File: config.mk
export PLATFORM = ihp-sg13g2
export DESIGN_NAME = pipe_ctrl_flat
export DESIGN_NICKNAME = d
export VERILOG_FILES = /design/src/rtl/pipe_ctrl_pkg.sv /design/src/rtl/pipe_ctrl_if.sv /design/src/rtl/pipe_ctrl_sat_cnt.sv /design/src/rtl/pipe_ctrl.sv /design/src/flat_wrapper.sv
export SDC_FILE = /design/constraint.sdc
export NUM_CORES = 1
export LEC_CHECK = 0
export BUFFER_PORTS_ARGS = -buffer_cell sg13g2_buf_2
export CAP_MARGIN = 10
export CORE_AREA = 20 20 139 142
export DETAILED_ROUTE_END_ITERATION = 16
export DIE_AREA = 0 0 159 162
export HOLD_SLACK_MARGIN = 0.02
export PLACE_DENSITY = 0.8
export SLEW_MARGIN = 20
export SYNTH_ARGS = -nofsm -noshare
export SYNTH_HDL_FRONTEND = slang
export SYNTH_SLANG_ARGS = --single-unit
File: constraint.sdc
create_clock -name clk -period 4.15 [get_ports clk]
set_clock_uncertainty 0.15 [all_clocks]
set_input_delay 0 -clock clk [delete_from_list [all_inputs] [get_ports clk]]
set_output_delay 0 -clock clk [all_outputs]
set_load 0.05 [all_outputs]
File: src/rtl/pipe_ctrl_pkg.sv
// Shared definitions for the pipeline stall/flush controller.
//   - state_e    : controller state encoding
//   - REG_ZERO   : architectural zero register (never a real hazard source)
//   - lat_ctrl_t : per-latch stall/flush/select bundle driven to the datapath
//   - is_load_use: load-use hazard predicate for the D/E stage pair
package pipe_ctrl_pkg;

    typedef enum logic [1:0] {
        ST_RUN      = 2'd0,
        ST_MEM_WAIT = 2'd1,
        ST_HALT     = 2'd2
    } state_e;

    localparam logic [4:0] REG_ZERO = 5'd0;

    typedef struct packed {
        logic stall_f;
        logic stall_d;
        logic stall_e;
        logic stall_m;
        logic flush_d;
        logic flush_e;
        logic flush_m;
        logic flush_w;
        logic pc_src_m;
    } lat_ctrl_t;

    // A load in E whose destination feeds either D-stage source.
    function automatic logic is_load_use(input logic       mem_to_reg_e,
                                         input logic [4:0] write_reg_e,
                                         input logic [4:0] rs_d,
                                         input logic [4:0] rt_d);
        return mem_to_reg_e && (write_reg_e != REG_ZERO) &&
               ((write_reg_e == rs_d) || (write_reg_e == rt_d));
    endfunction

endpackage

File: src/rtl/pipe_ctrl_if.sv
// Datapath <-> controller bundle.
//   master : datapath side (drives hazard/memory status, receives stall/flush)
//   slave  : controller side (pipe_ctrl)
interface pipe_ctrl_if #(
    parameter int unsigned CNT_W = 32
);
    logic             MemtoRegE;
    logic [4:0]       WriteRegE;
    logic [4:0]       RsD;
    logic [4:0]       RtD;
    logic             MemtoRegM;
    logic             MemWriteM;
    logic             BranchM;
    logic             ZeroM;
    logic             dmem_ack;
    logic             dmem_req;
    logic             StallF;
    logic             StallD;
    logic             StallE;
    logic             StallM;
    logic             FlushD;
    logic             FlushE;
    logic             FlushM;
    logic             FlushW;
    logic             PCSrcM;
    logic             mem_err;
    logic [CNT_W-1:0] stall_cycles;
    logic [CNT_W-1:0] flush_events;

    modport master (
        output MemtoRegE, WriteRegE, RsD, RtD, MemtoRegM, MemWriteM,
               BranchM, ZeroM, dmem_ack,
        input  dmem_req, StallF, StallD, StallE, StallM,
               FlushD, FlushE, FlushM, FlushW, PCSrcM,
               mem_err, stall_cycles, flush_events
    );

    modport slave (
        input  MemtoRegE, WriteRegE, RsD, RtD, MemtoRegM, MemWriteM,
               BranchM, ZeroM, dmem_ack,
        output dmem_req, StallF, StallD, StallE, StallM,
               FlushD, FlushE, FlushM, FlushW, PCSrcM,
               mem_err, stall_cycles, flush_events
    );
endinterface

File: src/rtl/pipe_ctrl_sat_cnt.sv
// Saturating up-counter used for the performance counters.
//   clk, rst : clock, synchronous active-high reset (clears to 0)
//   inc      : count enable; ignored once the counter reaches all-ones
//   q        : current count
module sat_cnt #(
    parameter int unsigned W = 32
) (
    input  logic         clk,
    input  logic         rst,
    input  logic         inc,
    output logic [W-1:0] q
);
    logic [W-1:0] r_q;

    always_ff @(posedge clk) begin
        if (rst) begin
            r_q <= '0;
        end else if (inc && (r_q != {W{1'b1}})) begin
            r_q <= r_q + W'(1);
        end
    end

    assign q = r_q;
endmodule

File: src/rtl/pipe_ctrl.sv
// Stall/flush controller for the IF/ID, ID/EX, EX/MEM and MEM/WB latches.
//   clk, rst : clock, synchronous active-high reset
//   bus      : pipe_ctrl_if.slave - hazard inputs, memory handshake,
//              latch stall/flush/select outputs, error flag, perf counters
// Stage controls are combinational from state and inputs; state, timeout
// counter, error flag and counters are registered.
module pipe_ctrl
    import pipe_ctrl_pkg::*;
#(
    parameter int unsigned MEM_TIMEOUT = 16,
    parameter int unsigned CNT_W       = 32
) (
    input  logic     clk,
    input  logic     rst,
    pipe_ctrl_if.slave bus
);
    localparam int unsigned TCNT_W = $clog2(MEM_TIMEOUT + 1);

    state_e            r_state;
    state_e            w_next_state;
    logic [TCNT_W-1:0] r_tcnt;
    logic [TCNT_W-1:0] w_next_tcnt;
    logic              r_mem_err;
    logic              w_next_mem_err;
    lat_ctrl_t         w_ctrl;
    logic              w_flush_inc;
    logic              w_stall_inc;
    logic              w_mem_op;
    logic              w_taken;
    logic              w_load_use;

    assign w_mem_op   = bus.MemtoRegM | bus.MemWriteM;
    assign w_taken    = bus.BranchM & bus.ZeroM & ~w_mem_op;
    assign w_load_use = is_load_use(bus.MemtoRegE, bus.WriteRegE, bus.RsD, bus.RtD);

    // State, timeout counter and sticky error register
    always_ff @(posedge clk) begin
        if (rst) begin
            r_state   <= ST_RUN;
            r_tcnt    <= '0;
            r_mem_err <= 1'b0;
        end else begin
            r_state   <= w_next_state;
            r_tcnt    <= w_next_tcnt;
            r_mem_err <= w_next_mem_err;
        end
    end

    // Next state and latch controls; priority rst > mem stall > branch > load-use
    always_comb begin
        w_ctrl         = '0;
        w_next_state   = r_state;
        w_next_tcnt    = r_tcnt;
        w_next_mem_err = r_mem_err;
        w_flush_inc    = 1'b0;

        if (rst) begin
            w_ctrl.flush_d = 1'b1;
            w_ctrl.flush_e = 1'b1;
            w_ctrl.flush_m = 1'b1;
            w_ctrl.flush_w = 1'b1;
        end else begin
            case (r_state)
                ST_RUN: begin
                    if (w_mem_op && !bus.dmem_ack) begin
                        w_ctrl.stall_f = 1'b1;
                        w_ctrl.stall_d = 1'b1;
                        w_ctrl.stall_e = 1'b1;
                        w_ctrl.stall_m = 1'b1;
                        w_ctrl.flush_w = 1'b1;
                        w_next_state   = ST_MEM_WAIT;
                        w_next_tcnt    = TCNT_W'(1);
                    end else if (w_taken) begin
                        w_ctrl.pc_src_m = 1'b1;
                        w_ctrl.flush_d  = 1'b1;
                        w_ctrl.flush_e  = 1'b1;
                        w_ctrl.flush_m  = 1'b1;
                        w_flush_inc     = 1'b1;
                    end else if (w_load_use) begin
                        w_ctrl.stall_f = 1'b1;
                        w_ctrl.stall_d = 1'b1;
                        w_ctrl.flush_e = 1'b1;
                    end
                end
                ST_MEM_WAIT: begin
                    // An ack in the timeout cycle still completes the access.
                    if (bus.dmem_ack) begin
                        w_next_state = ST_RUN;
                        w_next_tcnt  = '0;
                    end else begin
                        w_ctrl.stall_f = 1'b1;
                        w_ctrl.stall_d = 1'b1;
                        w_ctrl.stall_e = 1'b1;
                        w_ctrl.stall_m = 1'b1;
                        w_ctrl.flush_w = 1'b1;
                        if (r_tcnt == TCNT_W'(MEM_TIMEOUT)) begin
                            w_next_mem_err = 1'b1;
                            w_next_state   = ST_HALT;
                            w_next_tcnt    = '0;
                        end else begin
                            w_next_tcnt = r_tcnt + TCNT_W'(1);
                        end
                    end
                end
                ST_HALT: begin
                    w_ctrl.stall_f = 1'b1;
                    w_ctrl.stall_d = 1'b1;
                    w_ctrl.stall_e = 1'b1;
                    w_ctrl.stall_m = 1'b1;
                    w_ctrl.flush_w = 1'b1;
                end
                default: begin
                    w_next_state = ST_RUN;
                    w_next_tcnt  = '0;
                end
            endcase
        end
    end

    assign w_stall_inc = ~rst & w_ctrl.stall_f;

    assign bus.dmem_req = w_mem_op & (r_state != ST_HALT) & ~rst;
    assign bus.StallF   = w_ctrl.stall_f;
    assign bus.StallD   = w_ctrl.stall_d;
    assign bus.StallE   = w_ctrl.stall_e;
    assign bus.StallM   = w_ctrl.stall_m;
    assign bus.FlushD   = w_ctrl.flush_d;
    assign bus.FlushE   = w_ctrl.flush_e;
    assign bus.FlushM   = w_ctrl.flush_m;
    assign bus.FlushW   = w_ctrl.flush_w;
    assign bus.PCSrcM   = w_ctrl.pc_src_m;
    assign bus.mem_err  = r_mem_err;

    sat_cnt #(.W(CNT_W)) u_stall_cnt (
        .clk (clk),
        .rst (rst),
        .inc (w_stall_inc),
        .q   (bus.stall_cycles)
    );

    sat_cnt #(.W(CNT_W)) u_flush_cnt (
        .clk (clk),
        .rst (rst),
        .inc (w_flush_inc),
        .q   (bus.flush_events)
    );
endmodule

File: src/flat_wrapper.sv
// flat-port wrapper written by rule: the top's interface ports become plain ports
module pipe_ctrl_flat import pipe_ctrl_pkg::*;
#(
    parameter int unsigned MEM_TIMEOUT = 16,
    parameter int unsigned CNT_W       = 32
)
  (clk, rst, bus_MemtoRegE, bus_WriteRegE, bus_RsD, bus_RtD, bus_MemtoRegM, bus_MemWriteM, bus_BranchM, bus_ZeroM, bus_dmem_ack, bus_dmem_req, bus_StallF, bus_StallD, bus_StallE, bus_StallM, bus_FlushD, bus_FlushE, bus_FlushM, bus_FlushW, bus_PCSrcM, bus_mem_err, bus_stall_cycles, bus_flush_events);
  pipe_ctrl_if #(.CNT_W(CNT_W)) bus_i ();
  input  logic clk;
  input  logic rst;
  input wire logic [$bits(bus_i.MemtoRegE)-1:0] bus_MemtoRegE;
  input wire logic [$bits(bus_i.WriteRegE)-1:0] bus_WriteRegE;
  input wire logic [$bits(bus_i.RsD)-1:0] bus_RsD;
  input wire logic [$bits(bus_i.RtD)-1:0] bus_RtD;
  input wire logic [$bits(bus_i.MemtoRegM)-1:0] bus_MemtoRegM;
  input wire logic [$bits(bus_i.MemWriteM)-1:0] bus_MemWriteM;
  input wire logic [$bits(bus_i.BranchM)-1:0] bus_BranchM;
  input wire logic [$bits(bus_i.ZeroM)-1:0] bus_ZeroM;
  input wire logic [$bits(bus_i.dmem_ack)-1:0] bus_dmem_ack;
  output wire logic [$bits(bus_i.dmem_req)-1:0] bus_dmem_req;
  output wire logic [$bits(bus_i.StallF)-1:0] bus_StallF;
  output wire logic [$bits(bus_i.StallD)-1:0] bus_StallD;
  output wire logic [$bits(bus_i.StallE)-1:0] bus_StallE;
  output wire logic [$bits(bus_i.StallM)-1:0] bus_StallM;
  output wire logic [$bits(bus_i.FlushD)-1:0] bus_FlushD;
  output wire logic [$bits(bus_i.FlushE)-1:0] bus_FlushE;
  output wire logic [$bits(bus_i.FlushM)-1:0] bus_FlushM;
  output wire logic [$bits(bus_i.FlushW)-1:0] bus_FlushW;
  output wire logic [$bits(bus_i.PCSrcM)-1:0] bus_PCSrcM;
  output wire logic [$bits(bus_i.mem_err)-1:0] bus_mem_err;
  output wire logic [$bits(bus_i.stall_cycles)-1:0] bus_stall_cycles;
  output wire logic [$bits(bus_i.flush_events)-1:0] bus_flush_events;
  assign bus_i.MemtoRegE = bus_MemtoRegE;
  assign bus_i.WriteRegE = bus_WriteRegE;
  assign bus_i.RsD = bus_RsD;
  assign bus_i.RtD = bus_RtD;
  assign bus_i.MemtoRegM = bus_MemtoRegM;
  assign bus_i.MemWriteM = bus_MemWriteM;
  assign bus_i.BranchM = bus_BranchM;
  assign bus_i.ZeroM = bus_ZeroM;
  assign bus_i.dmem_ack = bus_dmem_ack;
  assign bus_dmem_req = bus_i.dmem_req;
  assign bus_StallF = bus_i.StallF;
  assign bus_StallD = bus_i.StallD;
  assign bus_StallE = bus_i.StallE;
  assign bus_StallM = bus_i.StallM;
  assign bus_FlushD = bus_i.FlushD;
  assign bus_FlushE = bus_i.FlushE;
  assign bus_FlushM = bus_i.FlushM;
  assign bus_FlushW = bus_i.FlushW;
  assign bus_PCSrcM = bus_i.PCSrcM;
  assign bus_mem_err = bus_i.mem_err;
  assign bus_stall_cycles = bus_i.stall_cycles;
  assign bus_flush_events = bus_i.flush_events;
  pipe_ctrl #(.MEM_TIMEOUT(MEM_TIMEOUT), .CNT_W(CNT_W)) u_core (.clk(clk), .rst(rst), .bus(bus_i));
endmodule
; ---- Yosys cells after proc, flatten, opt, wreduce, memory -nomap -nowiden
; Cells that the tools add are included.
[totals]
in_bits = 23
regBits = 72
out_inout_bits = 75
elab_cells = 67
[classes]
reduce_logical = 12
n_addsub = 3
bitwise = 10
n_mux = 27
n_eq_ne = 10
[op_table]
columns = operator, count
row1 = $add A32 B1 Y32 const B, 2
row2 = $ne A32 B32 Y1 const B, 2
row3 = $mux W5, 3
row4 = $pmux W5 S3, 1
row5 = $mux W2, 7
row6 = $mux W4, 3
row7 = $pmux W4 S3, 1
row8 = $eq A5 B5 Y1, 2
row9 = $mux W1, 8
row10 = $mux W3, 2
row11 = $pmux W2 S3, 1
row12 = $reduce_and A3 Y1, 2
row13 = $add A5 B1 Y5 const B, 1
row14 = $and A1 B1 Y1, 5
row15 = $eq A5 B5 Y1 const B, 1
row16 = $logic_and A1 B1 Y1, 5
row17 = $reduce_bool A5 Y1, 1
row18 = $not A1 Y1, 4
row19 = $ne A3 B2 Y1 const B, 1
row20 = $pmux W1 S3, 1
row21 = $eq A2 B1 Y1 const B, 1
row22 = $eq A2 B2 Y1 const B, 1
row23 = $logic_not A2 Y1, 1
row24 = $ne A2 B1 Y1 const B, 1
row25 = other kinds (5), 5

; ---- Depth between registers and ports, before layout
; Gate-level depths: netlist of run 1.
[logic_depth]
word_depth = 10
ltp_mapped = 11
mapped_depth_nobuf = 6

; ---- Hierarchy
; Synthesis of run 1 repeated with hierarchy kept, for this count alone.
[unflattened]
cells_unflattened = 491
hier_area_um2 = 7734.7
[by_module_without_submodules]
columns = module, area_per_inst_um2, n_inst, seq_area_each_um2, cells_per_inst
row1 = sat_cnt at u_core.u_stall_cnt, 3358.5, 1, 1567.6, 208
row2 = sat_cnt at u_core.u_flush_cnt, 3169.8, 1, 1567.6, 193
row3 = pipe_ctrl, 1206.5, 1, 391.9, 90

; ---- Worst setup path after synthesis of run 1
; OpenSTA, ideal clock, no wires.
[synth_timing]
path_kind = register -> register
startpoint = reg u_core.r_state[1]
endpoint = reg u_core.u_stall_cnt.r_q[31], in the netlist u_core.u_stall_cnt.q[31]
required_ns = 3.875
setup_ns = 0.125
n_path_buf = 2
t_arrival_ns = 1.554
period_less_slack_ns = 1.829
slack_ns = 2.321
stages_incl_launch_ff = 9
cell_sequence = dfrbpq_1 > buf_2 > mux2_1 > nor3_2 > a221oi_1 > buf_2 > nor2_1 > a21oi_1 > nor2_1
[synth_via]
elab_chain_len = 5
elab_cells_between_ends = 7
classes_between = eq/ne (2) / mux (2) / bitwise (1) / reduce/logical (2)
[synth_lines]
columns = element, line
row1 = from (decl), pipe_ctrl.sv:19  ; state_e r_state;
row2 = from (signal assigned), pipe_ctrl.sv:43  ; r_state <= w_next_state;
row3 = $eq A2 B2 Y1 (tied with other cells), pipe_ctrl.sv:63  ; case (r_state)
row4 = $pmux W4 S3 (*), pipe_ctrl.sv:63
row5 = $mux W4 (*), pipe_ctrl.sv:57  ; if (rst) begin
row6 = $and A1 B1 Y1 (*), pipe_ctrl.sv:120  ; assign w_stall_inc = ~rst & w_ctrl.stall_f;
row7 = $logic_and A1 B1 Y1 (*), pipe_ctrl_sat_cnt.sv:18  ; end else if (inc && (r_q != {W{1'b1}})) begin
row8 = to (signal assigned), pipe_ctrl_sat_cnt.sv:19  ; r_q <= r_q + W'(1);
row9 = to (decl), pipe_ctrl_sat_cnt.sv:13  ; logic [W-1:0] r_q;
; Mark *: on every way between the ends. The rest lies on a longest branch, timed or not.
; A chain may end at the register's enable or synchronous reset.

; ---- Worst setup path in the final report of run 1
[layout_timing]
startpoint = reg u_core.r_state[1]
endpoint = reg u_core.u_stall_cnt.r_q[16], in the netlist u_core.u_stall_cnt.q[16]
; The elaborated chain is that of the path after synthesis.

==> out/metrics.csv, run 1 <==
metric,value,unit
critPathKind,reg2reg,
fanout_violations,1,
antenna_found_initial,0,
cts_buffers,17,
violations,fanout limit,
post-place-ws,1.965,ns
n_tap_cell,0,
drt-total-wl,15.31,mm
grt.overflow.total,0,
p_leak,329.0,nW
wl_metal3,6.910,mm
hpwl,11.95,mm
core-area,13890,um2
cts_buffer_depth,2,
cp.required,4.21,ns
drtIter0Drc,266,
synthCells,474,
seq_area_frac_synth,46.14,%
drv_cap,0,
critical_path.max_fanout,8,
syn-cell-area,7644,um2
yosys.area_share.simple,29.48,%
cp-start-kind,flip-flop,
final.setup.tns,0,ns
antennaDiodeCount,0,
drt_pass1_iterations,4,
ys_ff_latch,72,
worst_pin_slew,0.5402,ns
most-common-layout-cells,"97 x buf_2, 72 x dfrbpq_1, 72 x tiehi",
syn_to_final_growth,22.72,%
dieWidth,159,um
die_area,25760,um2
setup_violations,0,
peakVddDrop,2174,uV
synth_cell_types,33,
cts_tree,done,
slew_headroom,78.46,%
io_buffers,97,
postCtsSetupRepairBufs,0,
synth_flop_cell,dfrbpq_1,
start_util,55.02,%
num_vias,3875,
yosys_warnings,1,
drc,0,
clkTransAtPathRegs,0.03,ns
groute.usage.overall,8.222,%
metal2_length,7.988,mm
place_congestion,0.5845,
cts.htree.levels,4,
drv_slew,0,
nets,678,
drive_gt1_share,18.46,%
drtAntennaViolNets,0,
dieHeight,162,um
finalCritPeriodShare,53.58,%
dr_wl_metal4,408,um
insertion_delay,0.33,ns
grt_max_degree,17,
synth_comb_area_leader,simple AND/OR/NAND/NOR gates,
worst_slack,1.926,ns
vias_per_cell,5.862,
post_synth.cell_area_avg,16.13,um2
synthMuxAreaShare,1.899,%
powerDensity,160.9,nW/um2
end_kind,flip-flop,
placementRows,31,
arrival,2.28,ns
cts_num_sinks,72,
status,"complete, but fails checks",
cts-root-buf,buf_4,
synth-compound-area-share,8.852,%
period_needed,2.224,ns
grt_pass1_wl,24.65,mm
ios,98,
hp-class,in2reg,
synth_xor_area_share,7.786,%
grt_pass1_vias,3855,
rsz0062_at_grt,false,
max_clock_freq,0.4497,GHz
mostFrequentLayoutCell,buf_2,
hold_viol,0,
wl_per_cell,23.16,um
[cell usage after synthesis (6+ instances only)]
library cell / count / area share (%)
o21ai_1: 28 / 3.3
nor4_1: 10 / 1.4
buf_1: 20 / 1.9
inv_1: 16 / 1.1
and2_1: 9 / 1.1
buf_2: 6 / 0.71
nor2b_1: 10 / 1.2
and4_1: 17 / 3.2
dfrbpq_1: 72 / 46
xnor2_1: 18 / 3.4
nor3_1: 11 / 1.3
mux2_1: 8 / 1.9
or3_1: 13 / 2.2
or2_1: 6 / 0.71
and3_1: 6 / 1.0
nand3b_1: 6 / 1.0
a21oi_1: 34 / 4.0
xor2_1: 23 / 4.4
nand3_1: 24 / 2.8
nor2_1: 59 / 5.6
nand4_1: 30 / 4.3
nand2_1: 22 / 2.1
[cell type report]
class,count,area (um2)
clock buffer,17,391.9
sequential,72,3527
timing repair buffer,125,1138
inverter,16,87.09
tie,72,522.5
multi-input combinational,351,3671
fill,684,4512
clock inverter,8,43.55
[where the power goes]
| group | switching [W] | internal [W] |
|---|---|---|
| Clock | 0.000194 | 0.000296 |
| Combinational | 0.0000515 | 0.0000243 |
| Sequential | 0.00000221 | 0.000941 |
[logic make-up (layout without fill, tap and decap cells)]
family                 count (synthesis)  after routing
AND/OR/NAND/NOR                      231            231
other                                  1             72
buffers and inverters                 50            166
XOR/XNOR                              41             41
AO/OA/AOI/OAI                         71             71
multiplexers                           8              8
flip-flops                            72             72
[registers in the layout (all words and copies together) (netlist names)]
signal                cells
u_core.r_tcnt             5
u_core.u_flush_cnt.q     32
u_core.r_state            2
u_core.bus.mem_err        1
u_core.u_stall_cnt.q     32
[path summary, 6_finish.rpt]
kind	startpoint	endpoint	slack [ns]	cells past startpoint
setup / recovery	u_core.r_state[1]$_SDFFE_PP0P_	u_core.u_stall_cnt.q[16]$_SDFFE_PP0P_	1.93	9
hold / removal	bus_MemtoRegE	u_core.u_stall_cnt.q[28]$_SDFFE_PP0P_	0.04	7
setup reg to reg	u_core.r_state[1]$_SDFFE_PP0P_	u_core.u_stall_cnt.q[16]$_SDFFE_PP0P_	1.93	9
hold reg to reg	u_core.bus.mem_err$_SDFFE_PP0P_	u_core.bus.mem_err$_SDFFE_PP0P_	0.14	2
[metal layers]
layer / share of wire (%) / vias up / GRT usage [%]
Metal1: - / 2019 / -
Metal2: 52 / 1780 / 21.10
Metal3: 45 / 76 / 12.82
Metal4: 2.7 / 0 / 0.03576
Metal5: 0 / - / 0
[through the flow]
step	util, %	std cells	instance area (um2)	hold WS [ns]	total power [W]
after floorplan	-	545	8159	-0.03436	0.001006
after global placement	63.68	630	8847	0.03425	0.001023
after detailed placement	63.68	630	8847	0.03483	0.001025
after CTS	67.52	661	9380	0.03461	0.001518
after global routing	67.52	661	9380	0.05868	0.001553
final	67.52	661	9380	0.04150	0.001509
[timing repair]
item / in CTS / in global routing
hold buffers: 6 / 0
gates resized for setup: 0 / 0
endpoints found under the hold margin: 26 / 0
[critical path: stages (launching register included)]
cell and delay [ns]:
dfrbpq_1 0.23, nor4_1 0.26, nor3_2 0.12, a221oi_1 0.37, or3_1 0.27, buf_1 0.15, buf_1 0.17, buf_1 0.19
or3_1 0.13, a21oi_1 0.05
(Power assumes the default switching activity.)
==> inputs of run 2 (changes only) <==
--- a/config.mk
+++ b/config.mk
@@ -7,11 +7,11 @@
 export LEC_CHECK = 0
 export BUFFER_PORTS_ARGS = -buffer_cell sg13g2_buf_2
 export CAP_MARGIN = 10
-export CORE_AREA = 20 20 139 142
+export CORE_AREA = 20 20 145 148
 export DETAILED_ROUTE_END_ITERATION = 16
-export DIE_AREA = 0 0 159 162
+export DIE_AREA = 0 0 165 168
 export HOLD_SLACK_MARGIN = 0.02
-export PLACE_DENSITY = 0.8
+export PLACE_DENSITY = 0.77
 export SLEW_MARGIN = 20
 export SYNTH_ARGS = -nofsm -noshare
 export SYNTH_HDL_FRONTEND = slang
==> constraint.sdc (replaced) <==
create_clock -name clk -period 1.8 [get_ports clk]
set_clock_uncertainty 0.15 [all_clocks]
set_input_delay 0 -clock clk [delete_from_list [all_inputs] [get_ports clk]]
set_output_delay 0 -clock clk [all_outputs]
set_load 0.05 [all_outputs]
==> out/metrics.csv, run 2 (synthesized netlist as in run 1, its figures left out) <==
metric,value,unit,change
cp.required,1.87,ns,-2.34 ns
nets,708,,+4.4%
cp-start-kind,flip-flop,,
cts-root-buf,buf_4,,
worst_r2r_endpoint,u_core.u_stall_cnt.q[10]$_SDFFE_PP0P_,,
grt_pass1_wl,24.72,mm,+0.29%
antenna_found_initial,0,,unchanged
crit_end,u_core.u_stall_cnt.q[10]$_SDFFE_PP0P_,,
arrival,1.81,ns,-0.47 ns
fanout_violations,1,,unchanged
drive_gt1_share,19.05,%,+0.60 points
swShare,16.59,%,+0.19 points
placementRows,33,,+6.5%
seq_power_share,61.3,%,-1.2 points
drt-total-wl,15.95,mm,+4.2%
cts.htree.levels,4,,unchanged
reg2regPathDepth,8,,-1
io_buffers,97,,unchanged
r2r_start,u_core.r_state[1]$_SDFFE_PP0P_,,
finalCritPeriodShare,97.04,%,+43 points
timing.reg2reg.setup_slack,0.05,ns,-1.87 ns
whs,0.05884,ns,+0.01734 ns
powerDensity,365.4,nW/um2,+130%
dieWidth,165,um,+3.8%
internal_power,0.002961,W,+130%
drv_slew,0,,unchanged
drtAntennaViolNets,0,,unchanged
n_fill_cell,840,,+23%
slew_headroom,87.90,%,+9.4 points
insertion_delay,0.33,ns,about the same
n_tap_cell,0,,unchanged
hpwl,12.55,mm,+5.0%
violations,fanout limit,,
most-common-layout-cells,"100 x buf_2, 72 x tiehi, 70 x dfrbpq_1",,
worst_pin_slew,0.3034,ns,-0.2367 ns
comb_power_share,5.3,%,+0.3 points
grt.overflow.total,0,,unchanged
p_total,0.003550,W,+140%
wl_per_cell,22.86,um,-1.3%
cts_tree,done,,
syn_to_final_growth,27.08,%,
groute.usage.overall,7.785,%,-0.44 points
mostFrequentLayoutCell,buf_2,,
drc,0,,unchanged
p_leak,407.4,nW,+24%
start_util,49.10,%,-5.9 points
cts_buffers,17,,unchanged
cts_num_sinks,72,,unchanged
core-area,15570,um2,+12%
worst_slack,0.05324,ns,-1.873 ns
drv_cap,0,,unchanged
die_area,27720,um2,+7.6%
grt_pass1_vias,3739,,-3.0%
place_congestion,0.5130,,-12%
cts_buffer_depth,2,,unchanged
clkPwrFrac,33.4,%,+0.9 points
setup_violations,0,,unchanged
vias_per_cell,5.534,,-5.6%
peakVddDrop,5632,uV,+160%
clkTransAtPathRegs,0.04,ns,about the same
hold_viol,0,,unchanged
critPathKind,reg2reg,,
post-place-ws,0.05258,ns,-1.912 ns
end_kind,flip-flop,,
dieHeight,168,um,+3.7%
p_switching,0.0005889,W,+140%
critical_path.max_fanout,8,,unchanged
grt_max_degree,17,,unchanged
drtIter0Drc,184,,-31%
ios,98,,unchanged
antennaDiodeCount,0,,unchanged
drt_pass1_iterations,4,,unchanged
cp-startpoint,u_core.r_state[1]$_SDFFE_PP0P_,,
hp-class,in2reg,,
period_needed,1.747,ns,-0.4769 ns
status,"complete, but fails checks",,
max_clock_freq,0.5725,GHz,+27%
num_vias,3863,,-0.31%
[run 2: changes by cell type in the layout (fill, tap and decap cells not counted)]
cell      delta
nor2_1       -1
dfrbpq_2     +2
nor4_1       -2
dfrbpq_1     -2
buf_1       +31
nor4_2       +2
buf_2        +3
buf_4        +2
nor2_2       +1
buf_8        +1
[run 2: worst min-delay path by stage]
| stage | startpoint | end | cells after the start | slack, ns |
|---|---|---|---|---|
| after global routing | bus_BranchM | u_core.u_flush_cnt.q[13]$_SDFFE_PP0P_ | 6 | 0.09 |
| after global placement | bus_dmem_ack | u_core.r_state[0]$_SDFFE_PP0P_ | 4 | 0.07 |
| after floorplan | bus_dmem_ack | u_core.r_state[0]$_SDFFE_PP0P_ | 3 | -0.03 |
| after detailed placement | bus_dmem_ack | u_core.r_state[0]$_SDFFE_PP0P_ | 4 | 0.07 |
| final | bus_BranchM | u_core.u_flush_cnt.q[14]$_SDFFE_PP0P_ | 6 | 0.06 |
| after CTS | bus_BranchM | u_core.u_flush_cnt.q[14]$_SDFFE_PP0P_ | 6 | 0.06 |
[run 2: power groups by stage]
stage                     sequential [W]  clock, W  combinational [W]
after CTS                        0.00217   0.00121           0.000182
after floorplan                  0.00220         0           0.000120
after global routing             0.00217   0.00128           0.000206
after global placement           0.00220         0           0.000170
final                            0.00218   0.00119           0.000187
after detailed placement         0.00220         0           0.000173
[run 2: worst max-delay path, stage by stage (launching register included)]
cell and delay [ns]:
dfrbpq_2 0.22, mux2_1 0.20, nor3_2 0.16, a221oi_1 0.13, buf_1 0.12, nor3_2 0.12
buf_2 0.16, and4_1 0.20, mux2_1 0.17
[run 2: cell type report]
| type | count | area (um2) | area share [%] |
|---|---|---|---|
| tie cells | 72 | 522.5 | 5.379 |
| clock buffers | 24 | 442.7 | 4.557 |
| flip-flops and latches | 72 | 3531 | 36.35 |
| repair buffers | 155 | 1392 | 14.33 |
| multi-input cells | 351 | 3696 | 38.05 |
| clock inverters | 8 | 43.55 | 0.4483 |
| inverters | 16 | 87.09 | 0.8965 |
[run 2: through the flow]
| step | std cells | utilization [%] | setup TNS [ns] | instance area [um2] |
|---|---|---|---|---|
| after CTS | 694 | 62.02 | 0 | 9654 |
| after detailed placement | 655 | 58.22 | 0 | 9063 |
| final | 698 | 62.40 | 0 | 9714 |
| after floorplan | 545 | - | 0 | 8165 |
| after global placement | 655 | 58.22 | 0 | 9063 |
| after global routing | 698 | 62.40 | -0.07094 | 9714 |
[run 2: per-layer routing]
metal   part of all wire [%]  wire length, um  vias to the layer above  track usage [%]
Metal3                    40             6337                       65            10.91
Metal2                    58             9238                     1705            21.26
Metal1                     -                -                     2093                -
Metal4                   2.4              379                        0                0
Metal5                     0                0                        -                0
[run 2: what timing repair did]
item,CTS,global route
resized for setup,0,3
pin swaps,0,3
setup buffers,1,4
setup endpoints to repair,2,29
hold buffers,6,0
hold endpoints to repair,20,0
==> inputs of run 3 (changes only) <==
--- a/config.mk
+++ b/config.mk
@@ -7,12 +7,13 @@
 export LEC_CHECK = 0
 export BUFFER_PORTS_ARGS = -buffer_cell sg13g2_buf_2
 export CAP_MARGIN = 10
-export CORE_AREA = 20 20 145 148
+export CORE_AREA = 20 20 146 149
 export DETAILED_ROUTE_END_ITERATION = 16
-export DIE_AREA = 0 0 165 168
+export DIE_AREA = 0 0 166 169
 export HOLD_SLACK_MARGIN = 0.02
-export PLACE_DENSITY = 0.77
+export PLACE_DENSITY = 0.76
 export SLEW_MARGIN = 20
 export SYNTH_ARGS = -nofsm -noshare
 export SYNTH_HDL_FRONTEND = slang
+export SYNTH_HIERARCHICAL = 1
 export SYNTH_SLANG_ARGS = --single-unit
==> out/metrics.csv, run 3 <==
metric,value,unit,change
status,"complete, but fails checks",,
violations,fanout limit,,
nets,731,,+3.2%
cts_tree,done,,
wl_metal3,6.580,mm,+3.8%
yosys_warnings,6,,+5
whs,0.09430,ns,+0.03546 ns
cp_num_buf_inv,2,,unchanged
yosysMostFrequentCell,dfrbpq_1,,
period_needed,1.706,ns,-0.04053 ns
r2r_start,u_core/r_state[1]$_SDFFE_PP0P_,,
drc,0,,unchanged
dieHeight,169,um,+0.60%
wl_per_cell,22.29,um,-2.5%
min_path_cells,3,,-3
drt-total-wl,16.07,mm,+0.75%
antenna_found_initial,0,,unchanged
yosys.area.top_type,dfrbpq_1,,
end_kind,flip-flop,,
fin_area,9970,um2,+2.6%
cts_buffer_depth,2,,unchanged
regArea,3529,um2,about the same
path_cells,nor2_1 > a21oi_1 > dlygate4sd3_1 > a21oi_1 > a21oi_1 > dlygate4sd3_1,,
cts.htree.levels,4,,unchanged
arrival,1.77,ns,-0.04 ns
synth_top_area_share,45.60,%,-0.54 points
start_util,49.31,%,+0.20 points
critical_path.max_fanout,4,,-4
synth_commonest_cells,"72 x dfrbpq_1, 48 x nor2_1, 33 x a21oi_1, 33 x o21ai_1, 32 x inv_1",,
grt.overflow.total,0,,unchanged
critPathKind,reg2reg,,
cts_buffers,17,,unchanged
seq_area_frac_synth,45.60,%,-0.54 points
vias_per_cell,5.767,,+4.2%
grt_pass1_wl,25.47,mm,+3.0%
p_total,0.003533,W,-0.47%
insertion_delay,0.33,ns,about the same
peakVddDrop,9032,uV,+60%
core-area,15690,um2,+0.77%
hold_viol,0,,unchanged
worst_slack,0.09377,ns,+0.04053 ns
drv_slew,0,,unchanged
worst_pin_slew,0.2812,ns,-0.02220 ns
antennaDiodeCount,0,,unchanged
n_tap_cell,0,,unchanged
slew_headroom,88.78,%,+0.89 points
grt_pass1_vias,4003,,+7.1%
placed_area,9246,um2,+2.0%
fanout_violations,1,,unchanged
finalCritPeriodShare,94.79,%,-2.3 points
n_fill_cell,804,,-4.3%
dieWidth,166,um,+0.61%
cts-root-buf,buf_4,,
cp.depth,6,,-2
mostFrequentLayoutCell,buf_2,,
drt_pass1_iterations,5,,+1
drive_gt1_share,22.75,%,+3.7 points
cp-startpoint,u_core/r_state[1]$_SDFFE_PP0P_,,
drv_cap,0,,unchanged
dr_wl_metal4,861,um,+130%
synth_flop_cell,dfrbpq_1,,
final.setup.tns,0,ns,unchanged
metal2_length,8.632,mm,-6.6%
drtIter0Drc,298,,+62%
powerDensity,354.4,nW/um2,-3.0%
cts_num_sinks,72,,unchanged
post_synth.cell_area_avg,15.75,um2,-2.3%
ys_top_cells_by_area,"dfrbpq_1 46%, nor2_1 4.5%, a21oi_1 3.9%, o21ai_1 3.9%, mux2_1 3.8%",,
die_area,28050,um2,+1.2%
grt_max_degree,17,,unchanged
setup_violations,0,,unchanged
drtAntennaViolNets,0,,unchanged
p_leak,409.5,nW,+0.53%
ios,98,,unchanged
io_buffers,97,,unchanged
cpMostUsedCell,a21oi_1,,
critical-path-slowest-cell,dlygate4sd3_1,,
synth_cell_types,38,,+15%
groute.usage.overall,7.776,%,-0.0086 points
num_vias,4158,,+7.6%
hpwl,12.53,mm,-0.15%
hp-class,in2reg,,
cp-start-kind,flip-flop,,
synthCells,491,,+3.6%
post-place-ws,0.03904,ns,-0.01354 ns
reg2regPathDepth,6,,-2
syn-cell-area,7735,um2,+1.2%
multiInputGateArea,3861,um2,+4.5%
ys_ff_latch,72,,unchanged
max_clock_freq,0.5861,GHz,+2.4%
cp.required,1.86,ns,about the same
hold_path_startpoint,rst,,
most-common-layout-cells,"103 x buf_2, 72 x tiehi, 71 x dfrbpq_1",,
placementRows,33,,unchanged
clkTransAtPathRegs,0.04,ns,about the same
path_delay_family,buffers and inverters,,
syn_to_final_growth,28.90,%,
place_congestion,0.5683,,+11%
cpPeakStageDelay,0.43,ns,+0.21 ns
## run 3: cell types whose count changed in the layout (fill, tap and decap cells not counted), moves of 6 or more
cell,before,now
and2_1,9,15
and4_1,17,5
buf_1,53,43
inv_1,24,40
mux2_1,8,16
nand4_1,30,20
nor2_1,58,47
nor3_1,11,22
nor3_2,3,11
or3_2,0,9
xnor2_1,18,6
xor2_1,23,15
## run 3: worst reg2reg max path, stage delays in order, from the launching register on
cell and delay (ns):
dfrbpq_1 0.21, nor2_1 0.12, a21oi_1 0.09, dlygate4sd3_1 0.43, a21oi_1 0.11, a21oi_1 0.09, dlygate4sd3_1 0.39
## run 3: layer usage
metal | part of all wire [%] | GRT usage [%]
Metal5 | 0 | 0
Metal2 | 54 | 21.17
Metal4 | 5.4 | 0.08154
Metal3 | 41 | 11.17
## run 3: report_power, final
group	internal, W	total (W)	switching [W]
clock network	0.000726	0.00119	0.000459
registers	0.00217	0.00218	0.00000659
logic	0.0000631	0.000170	0.000107
total	0.00296	0.00353	0.000573
## run 3: cell families after synthesis
| group | count (synthesis) | share of synthesized area (%) |
|---|---|---|
| and+or+nand+nor | 245 | 30.85 |
| AOI/OAI and AO/OA | 79 | 10.06 |
| DFF | 72 | 45.60 |
| buffers and inverters | 55 | 5.513 |
| xor gates and xnor gates | 21 | 3.941 |
| muxes | 16 | 3.753 |
| other | 3 | 0.2815 |
## run 3: metrics by stage
stage	cells	util (%)
4_1_cts	717	63.19
3_3_place_gp	674	58.94
2_1_floorplan	560	-
3_5_place_dp	674	58.94
5_1_grt	721	63.56
6_report	721	63.56
## run 3: final cells by class
type                       instances  area share (%)
clock buffer                      24           4.440
multi-input combinational        361           38.73
tie                               72           5.241
clock inverter                     8          0.4368
timing repair buffer             151           13.94
sequential                        72           35.40
inverter                          33           1.820
## run 3: repair_timing
| action | in CTS | in global routing |
|---|---|---|
| hold buffers | 11 | 0 |
| resized for setup | 0 | 6 |
| setup buffers | 0 | 4 |
| hold endpoints to repair | 18 | 0 |
| endpoints found under the setup margin | 0 | 25 |
## run 3: final timing paths
check | end | slack (ns)
worst max-delay path | u_core/r_tcnt[3]$_SDFFE_PP0P_ | 0.09
worst min-delay path | u_core/u_flush_cnt/q[0]$_SDFFE_PP0P_ | 0.09
worst max register to register | u_core/r_tcnt[3]$_SDFFE_PP0P_ | 0.09
worst min register to register | u_core/bus.mem_err$_SDFFE_PP0P_ | 0.14
